===== config.mk =====
export PLATFORM = ihp-sg13g2
export DESIGN_NAME = sarray_storec
export DESIGN_NICKNAME = d
export VERILOG_FILES = /design/src/rtl/sarray_pkg.sv /design/src/rtl/storec_fifo.sv /design/src/rtl/sarray_storec.sv
export SDC_FILE = /design/constraint.sdc
export NUM_CORES = 2
export LEC_CHECK = 0
export BUFFER_PORTS_ARGS = -buffer_cell sg13g2_buf_2
export CAP_MARGIN = 20
export CORE_ASPECT_RATIO = 1.4
export CORE_UTILIZATION = 45
export DETAILED_ROUTE_END_ITERATION = 10
export HOLD_SLACK_MARGIN = 0.06
export SYNTH_ARGS = -nofsm -noshare
export SYNTH_HDL_FRONTEND = slang
export SYNTH_MEMORY_MAX_BITS = 65536
export SYNTH_SLANG_ARGS = --single-unit

===== constraint.sdc =====
create_clock -name clk -period 2.1 [get_ports clk]
set_input_delay 0.42 -clock clk [delete_from_list [all_inputs] [get_ports clk]]
set_output_delay 0.42 -clock clk [all_outputs]
set_load 0.02 [all_outputs]

===== src/rtl/sarray_pkg.sv =====
// rtl/sarray_pkg.sv - shared widths, FSM states and FIFO entry type for the STOREC drain stage
package sarray_pkg;

  localparam int ADDR_WIDTH       = 64;
  localparam int STORE_WIDTH      = 512;
  localparam int CNT_WIDTH        = 6;
  localparam int ROW_STRIDE_SHIFT = 8;
  localparam int FIFO_DEPTH       = 8;

  typedef enum logic [1:0] {
    IDLE  = 2'd0,
    DRAIN = 2'd1,
    FLUSH = 2'd2
  } storec_state_e;

  typedef struct packed {
    logic [CNT_WIDTH-1:0]   cnt;
    logic [STORE_WIDTH-1:0] data;
  } storec_entry_t;

endpackage


===== src/rtl/storec_fifo.sv =====
// rtl/storec_fifo.sv - single-clock FIFO; a push while full is accepted only when a pop frees the slot
module storec_fifo #(
  parameter int WIDTH = 8,
  parameter int DEPTH = 8
) (
  input  logic             clk,
  input  logic             rst,
  input  logic             push_i,
  input  logic [WIDTH-1:0] wdata_i,
  input  logic             pop_i,
  output logic [WIDTH-1:0] rdata_o,
  output logic             full_o,
  output logic             empty_o
);

  localparam int PTR_W = $clog2(DEPTH);

  logic [WIDTH-1:0] mem_q [DEPTH];
  logic [PTR_W:0]   wr_ptr_q, wr_ptr_d;
  logic [PTR_W:0]   rd_ptr_q, rd_ptr_d;
  logic             do_push, do_pop;

  // Extra pointer MSB distinguishes full from empty when the indices match.
  assign empty_o = (wr_ptr_q == rd_ptr_q);
  assign full_o  = (wr_ptr_q[PTR_W] != rd_ptr_q[PTR_W]) &&
                   (wr_ptr_q[PTR_W-1:0] == rd_ptr_q[PTR_W-1:0]);

  assign do_pop  = pop_i && !empty_o;
  assign do_push = push_i && (!full_o || do_pop);
  assign rdata_o = mem_q[rd_ptr_q[PTR_W-1:0]];

  always_comb begin
    wr_ptr_d = wr_ptr_q;
    rd_ptr_d = rd_ptr_q;
    if (do_push) wr_ptr_d = wr_ptr_q + (PTR_W+1)'(1);
    if (do_pop)  rd_ptr_d = rd_ptr_q + (PTR_W+1)'(1);
  end

  always_ff @(posedge clk) begin
    if (rst) begin
      wr_ptr_q <= '0;
      rd_ptr_q <= '0;
    end else begin
      wr_ptr_q <= wr_ptr_d;
      rd_ptr_q <= rd_ptr_d;
    end
  end

  always_ff @(posedge clk) begin
    if (do_push) mem_q[wr_ptr_q[PTR_W-1:0]] <= wdata_i;
  end

endmodule


===== src/rtl/sarray_storec.sv =====
// rtl/sarray_storec.sv - STOREC drain: buffers bottom-edge result rows and issues one AW write per row
// Optional AW output skid slice enabled by SARRAY_STOREC_OUT_REG_EN
module sarray_storec #(
  parameter int ADDR_WIDTH       = sarray_pkg::ADDR_WIDTH,
  parameter int STORE_WIDTH      = sarray_pkg::STORE_WIDTH,
  parameter int CNT_WIDTH        = sarray_pkg::CNT_WIDTH,
  parameter int ROW_STRIDE_SHIFT = sarray_pkg::ROW_STRIDE_SHIFT,
  parameter int FIFO_DEPTH       = sarray_pkg::FIFO_DEPTH
) (
  input  logic                   clk,
  input  logic                   rst,
  input  logic                   storec_valid_i,
  output logic                   storec_ready_o,
  input  logic [ADDR_WIDTH-1:0]  storec_addr_i,
  input  logic                   bot_valid_i,
  input  logic [CNT_WIDTH-1:0]   bot_cnt_i,
  input  logic [STORE_WIDTH-1:0] bot_data_i,
  output logic                   aw_valid_o,
  input  logic                   aw_ready_i,
  output logic [ADDR_WIDTH-1:0]  aw_addr_o,
  output logic [STORE_WIDTH-1:0] aw_data_o,
  output logic                   storec_done_o,
  output logic                   overflow_o
);

  import sarray_pkg::*;

  typedef struct packed {
    logic [CNT_WIDTH-1:0]   cnt;
    logic [STORE_WIDTH-1:0] data;
  } entry_t;

  localparam logic [CNT_WIDTH-1:0] CNT_MAX = '1;

  storec_state_e           state_q, state_d;
  logic [ADDR_WIDTH-1:0]   base_q, base_d;
  logic [CNT_WIDTH-1:0]    rx_cnt_q, rx_cnt_d;
  logic [CNT_WIDTH-1:0]    tx_cnt_q, tx_cnt_d;
  logic                    overflow_q, overflow_d;

  logic                    cmd_fire, row_push, aw_fire;
  logic                    fifo_pop, fifo_full, fifo_empty;
  entry_t                  fifo_wdata, fifo_rdata;
  logic [ADDR_WIDTH-1:0]   head_addr;

  assign storec_ready_o = (state_q == IDLE);
  assign cmd_fire       = storec_valid_i && storec_ready_o;
  assign row_push       = (state_q == DRAIN) && bot_valid_i;
  assign aw_fire        = aw_valid_o && aw_ready_i;
  assign overflow_o     = overflow_q;
  assign storec_done_o  = aw_fire && (tx_cnt_q == CNT_MAX) && (state_q == FLUSH);

  assign fifo_wdata = {bot_cnt_i, bot_data_i};
  assign head_addr  = base_q + (ADDR_WIDTH'(fifo_rdata.cnt) << ROW_STRIDE_SHIFT);

  storec_fifo #(
    .WIDTH ($bits(entry_t)),
    .DEPTH (FIFO_DEPTH)
  ) u_fifo (
    .clk     (clk),
    .rst     (rst),
    .push_i  (row_push),
    .wdata_i (fifo_wdata),
    .pop_i   (fifo_pop),
    .rdata_o (fifo_rdata),
    .full_o  (fifo_full),
    .empty_o (fifo_empty)
  );

  always_comb begin
    state_d    = state_q;
    base_d     = base_q;
    rx_cnt_d   = rx_cnt_q;
    tx_cnt_d   = tx_cnt_q;
    // A row that finds the FIFO full with nothing leaving is lost; the flag never self-clears.
    overflow_d = overflow_q || (row_push && fifo_full && !fifo_pop);
    if (row_push) rx_cnt_d = rx_cnt_q + CNT_WIDTH'(1);
    if (aw_fire)  tx_cnt_d = tx_cnt_q + CNT_WIDTH'(1);
    case (state_q)
      IDLE: begin
        if (cmd_fire) begin
          base_d   = storec_addr_i;
          rx_cnt_d = '0;
          tx_cnt_d = '0;
          state_d  = DRAIN;
        end
      end
      DRAIN: begin
        if (row_push && (rx_cnt_q == CNT_MAX)) state_d = FLUSH;
      end
      FLUSH: begin
        if (storec_done_o) state_d = IDLE;
      end
      default: state_d = IDLE;
    endcase
  end

  always_ff @(posedge clk) begin
    if (rst) begin
      state_q    <= IDLE;
      base_q     <= '0;
      rx_cnt_q   <= '0;
      tx_cnt_q   <= '0;
      overflow_q <= 1'b0;
    end else begin
      state_q    <= state_d;
      base_q     <= base_d;
      rx_cnt_q   <= rx_cnt_d;
      tx_cnt_q   <= tx_cnt_d;
      overflow_q <= overflow_d;
    end
  end

`ifdef SARRAY_STOREC_OUT_REG_EN
  logic                   out_vld_q, out_vld_d;
  logic [ADDR_WIDTH-1:0]  out_addr_q, out_addr_d;
  logic [STORE_WIDTH-1:0] out_data_q, out_data_d;
  logic                   skid_vld_q, skid_vld_d;
  logic [ADDR_WIDTH-1:0]  skid_addr_q, skid_addr_d;
  logic [STORE_WIDTH-1:0] skid_data_q, skid_data_d;

  // Accepting while the skid is occupied is safe only when the output drains this cycle.
  assign fifo_pop = !fifo_empty && (!skid_vld_q || aw_ready_i);

  always_comb begin
    out_vld_d   = out_vld_q;
    out_addr_d  = out_addr_q;
    out_data_d  = out_data_q;
    skid_vld_d  = skid_vld_q;
    skid_addr_d = skid_addr_q;
    skid_data_d = skid_data_q;
    if (!out_vld_q || aw_ready_i) begin
      if (skid_vld_q) begin
        out_vld_d   = 1'b1;
        out_addr_d  = skid_addr_q;
        out_data_d  = skid_data_q;
        skid_vld_d  = fifo_pop;
        skid_addr_d = head_addr;
        skid_data_d = fifo_rdata.data;
      end else begin
        out_vld_d   = fifo_pop;
        out_addr_d  = head_addr;
        out_data_d  = fifo_rdata.data;
      end
    end else if (fifo_pop) begin
      skid_vld_d  = 1'b1;
      skid_addr_d = head_addr;
      skid_data_d = fifo_rdata.data;
    end
  end

  always_ff @(posedge clk) begin
    if (rst) begin
      out_vld_q  <= 1'b0;
      skid_vld_q <= 1'b0;
    end else begin
      out_vld_q  <= out_vld_d;
      skid_vld_q <= skid_vld_d;
    end
  end

  always_ff @(posedge clk) begin
    out_addr_q  <= out_addr_d;
    out_data_q  <= out_data_d;
    skid_addr_q <= skid_addr_d;
    skid_data_q <= skid_data_d;
  end

  assign aw_valid_o = out_vld_q;
  assign aw_addr_o  = out_addr_q;
  assign aw_data_o  = out_data_q;
`else
  assign fifo_pop   = aw_fire;
  assign aw_valid_o = !fifo_empty;
  assign aw_addr_o  = head_addr;
  assign aw_data_o  = fifo_rdata.data;
`endif

endmodule


==> flow_summary.toml <==
[global_routing]
grt_pass1_wl_mm = 1050
grt_max_degree = 17
track_usage_pct = 10.8
first_global_vias = 124000
antenna_found_initial = 98
overflow = 0

[timing]
period_share_pct = 143
finalCriticalPeriod_ns = 3.00
drv_fanout = 4
worst_slew_margin_rel_pct = 80.9
rsz0062_at_grt = "yes"
setup_viol = 621
hold_viol = 0
fin_hold_ws_ns = 0.292
finalWorstSetupSlack_ns = -0.896
slew_violations = 0
setup_tns_ns = -201.84
fmax_mhz = 334
finClkSkew_ns = 0.0564
worstMarginPinSlew_ns = 0.478

[place]
port-buffer-count = 1166
dpl_cell_area_mm2 = 0.397
place_congestion = 0.584
hpwl_mm = 558

[routing]
wl_metal4_mm = 7.43
wl_metal3_mm = 331
firstDrtPassIters = 5
via_per_inst = 5.80
ant_nets = 0
route.layer.metal2.wl_mm = 398
drtIter0Drc = 4510
wire_per_inst_um = 38.9
vias = 110000
wl_mm = 737
drc = 0

[yosys]
synth_area_per_cell_um2 = 29.9
yosysWarnings = 1
synth_top_cell_by_area = "dfrbpq_1"
synth_top_cell_area_share_pct = 58.4
ys_seq_area_share_pct = 58.4
synth-seq-cells = 4234
synth_area_leaders = "dfrbpq_1, mux2_1, mux4_1"
ys.flop_type = "dfrbpq_1"
ys_types = 35
syn_area_mm2 = 0.355
syn-instance-count = 11900

[floorplan]
boundaryPins = 1167
coreArea_mm2 = 0.786
row_count = 277
n_tap_cell = 0
die_area_mm2 = 0.854
die_width_um = 786
start_util_pct = 45.2
die_h_mm = 1.09

[cts]
cts_made_buffers = 727
cts_tree = "built"
clock_latency_ns = 0.60
htree_levels = 7
clk_path_buf_depth = 5
clk_pin_slew_ns = 0.03
clockRootBuffer = "buf_16"
cts_sinks = 4234

[power]
vdd_ir_drop_max_uv = 25000
p_total_mw = 221
power_density_mw_per_mm2 = 487
leakagePower_nw = 24800

[setup_path]
cp.required_ns = 1.68
critPathKind = "flip-flop to primary output"
cp.arrival_ns = 2.58
crit_path_start_kind = "flip-flop"
crit_path_max_fanout = 7
r2r_cells = 11
end_kind = "primary output"

[run_status]
outcome = "finished with violations"
failed_checks = "fanout limit, setup timing"

[hold_path]
hold_path.class = "flip-flop to flip-flop"
holdPathStages = 2

[layout]
multi_input_area_mm2 = 0.130
ff_latch_area_mm2 = 0.207
drive_gt1_share_pct = 16.9
areaGrowthSynthToFinish_pct = 27.7
fin_nets = 19500
final_area_mm2 = 0.454
nFillCells = 36700

[run]
maxCapViolCount = 0
[final cells by class]
type                       instances  share of cell area, %
sequential                      4234                   45.7
timing repair buffer            3517                   11.5
multi-input combinational       6194                   28.6
inverter                          25                 0.0300
antenna                           15                 0.0180
clock buffer                     746                   7.46
tie                             4234                   6.77
[registers in the layout, summed over array words and instances (netlist names), named ones only]
register / cells
u_fifo.mem_q: 4144
base_q: 64
rx_cnt_q: 6
tx_cnt_q: 6
u_fifo.rd_ptr_q: 4
u_fifo.wr_ptr_q: 4
state_q: 2
overflow_o: 1
[stage by stage]
stage               utilization [%]  setup WS, ns  instances
finish                         57.7        -0.896      19000
global route                   57.7         -1.37      19000
detailed placement             50.5        -0.519      17400
global placement               50.4        -0.544      17400
CTS                            56.8         -1.19      18800
floorplan                         -         0.111      16100
[cells by family (layout without fill, tap and decap cells)]
family,count (synthesis),in the layout,share of synthesized area [%]
multiplexers,5706,5706,34.9
flip-flops,4234,4234,58.4
buffers and inverters,1447,4288,5.25
AND/OR/NAND/NOR,327,327,0.917
XOR/XNOR,81,81,0.331
AO/OA/AOI/OAI,80,80,0.210
other,1,4249,0.00204
[power by group]
part	switching, mW	internal (mW)
clock	25.6	51.7
sequential	2.29	118
combinational	10.7	12.9
[repair_timing]
action                                  in CTS  in global routing
endpoints found under the setup margin     636                712
hold endpoints to repair                  4217                167
setup buffers                               63                120
resized for setup                          730                684
gates cloned                                 0                  0
hold buffers                               608                 36
pin swaps                                    6                 38
[final timing paths]
kind | startpoint | end | slack (ns)
setup reg to reg | u_fifo.wr_ptr_q[2] | u_fifo.mem_q[6][86] | -0.07
hold / removal | base_q[2] | base_q[2] | 0.29
hold reg to reg | base_q[2] | base_q[2] | 0.29
setup / recovery | flip-flop | aw_addr_o[41] | -0.90
[layout by cell type, fill, tap and decap left out, types with 46 or more instances in the layout]
master,netlist,routed
buf_4,156,282
mux2_1,4674,4567
mux4_1,1032,1032
xor2_1,46,46
buf_16,52,964
nand2_1,155,154
mux2_2,0,107
dlygate4sd3_1,0,644
dfrbpq_1,4234,4229
a21oi_1,70,69
tiehi,1,4234
buf_8,300,484
buf_1,814,595
buf_2,100,1294
[metal layers]
| metal | global-route usage (%) | part of all wire, % |
|---|---|---|
| Metal5 | 0 | 0.14 |
| Metal4 | 0.0899 | 1.0 |
| Metal3 | 17.9 | 45 |
| Metal2 | 25.9 | 54 |
[worst max-delay path: stages, from the launching register on]
cell and delay (ns):
dfrbpq_2 0.20, buf_16 0.09, buf_16 0.08, mux2_1 0.15, mux4_1 0.27, nand2_2 0.07, nand3_1 0.13, a22oi_1 0.23
buf_8 0.15, buf_1 0.08, nor4_2 0.04, xor2_1 0.27, buf_8 0.18, buf_16 0.08
[cell usage after synthesis, types with 3 or more instances]
master    count
nor3_1       12
nand4_1      14
nor2_1       32
buf_4       156
and3_1        5
nand2_1     155
mux4_1     1032
or2_1         6
and2_1        7
nor3_2        4
o21ai_1       4
buf_2       100
nand3_1      25
buf_8       300
buf_16       52
mux2_1     4674
nand2b_1      8
inv_1        25
dfrbpq_1   4234
nor2_2        4
xnor2_1      35
nor4_2       40
a22oi_1       3
buf_1       814
a21oi_1      70
xor2_1       46
nor2b_1       4
nand3b_1      5
No activity file was read; power rests on OpenSTA's default activity.
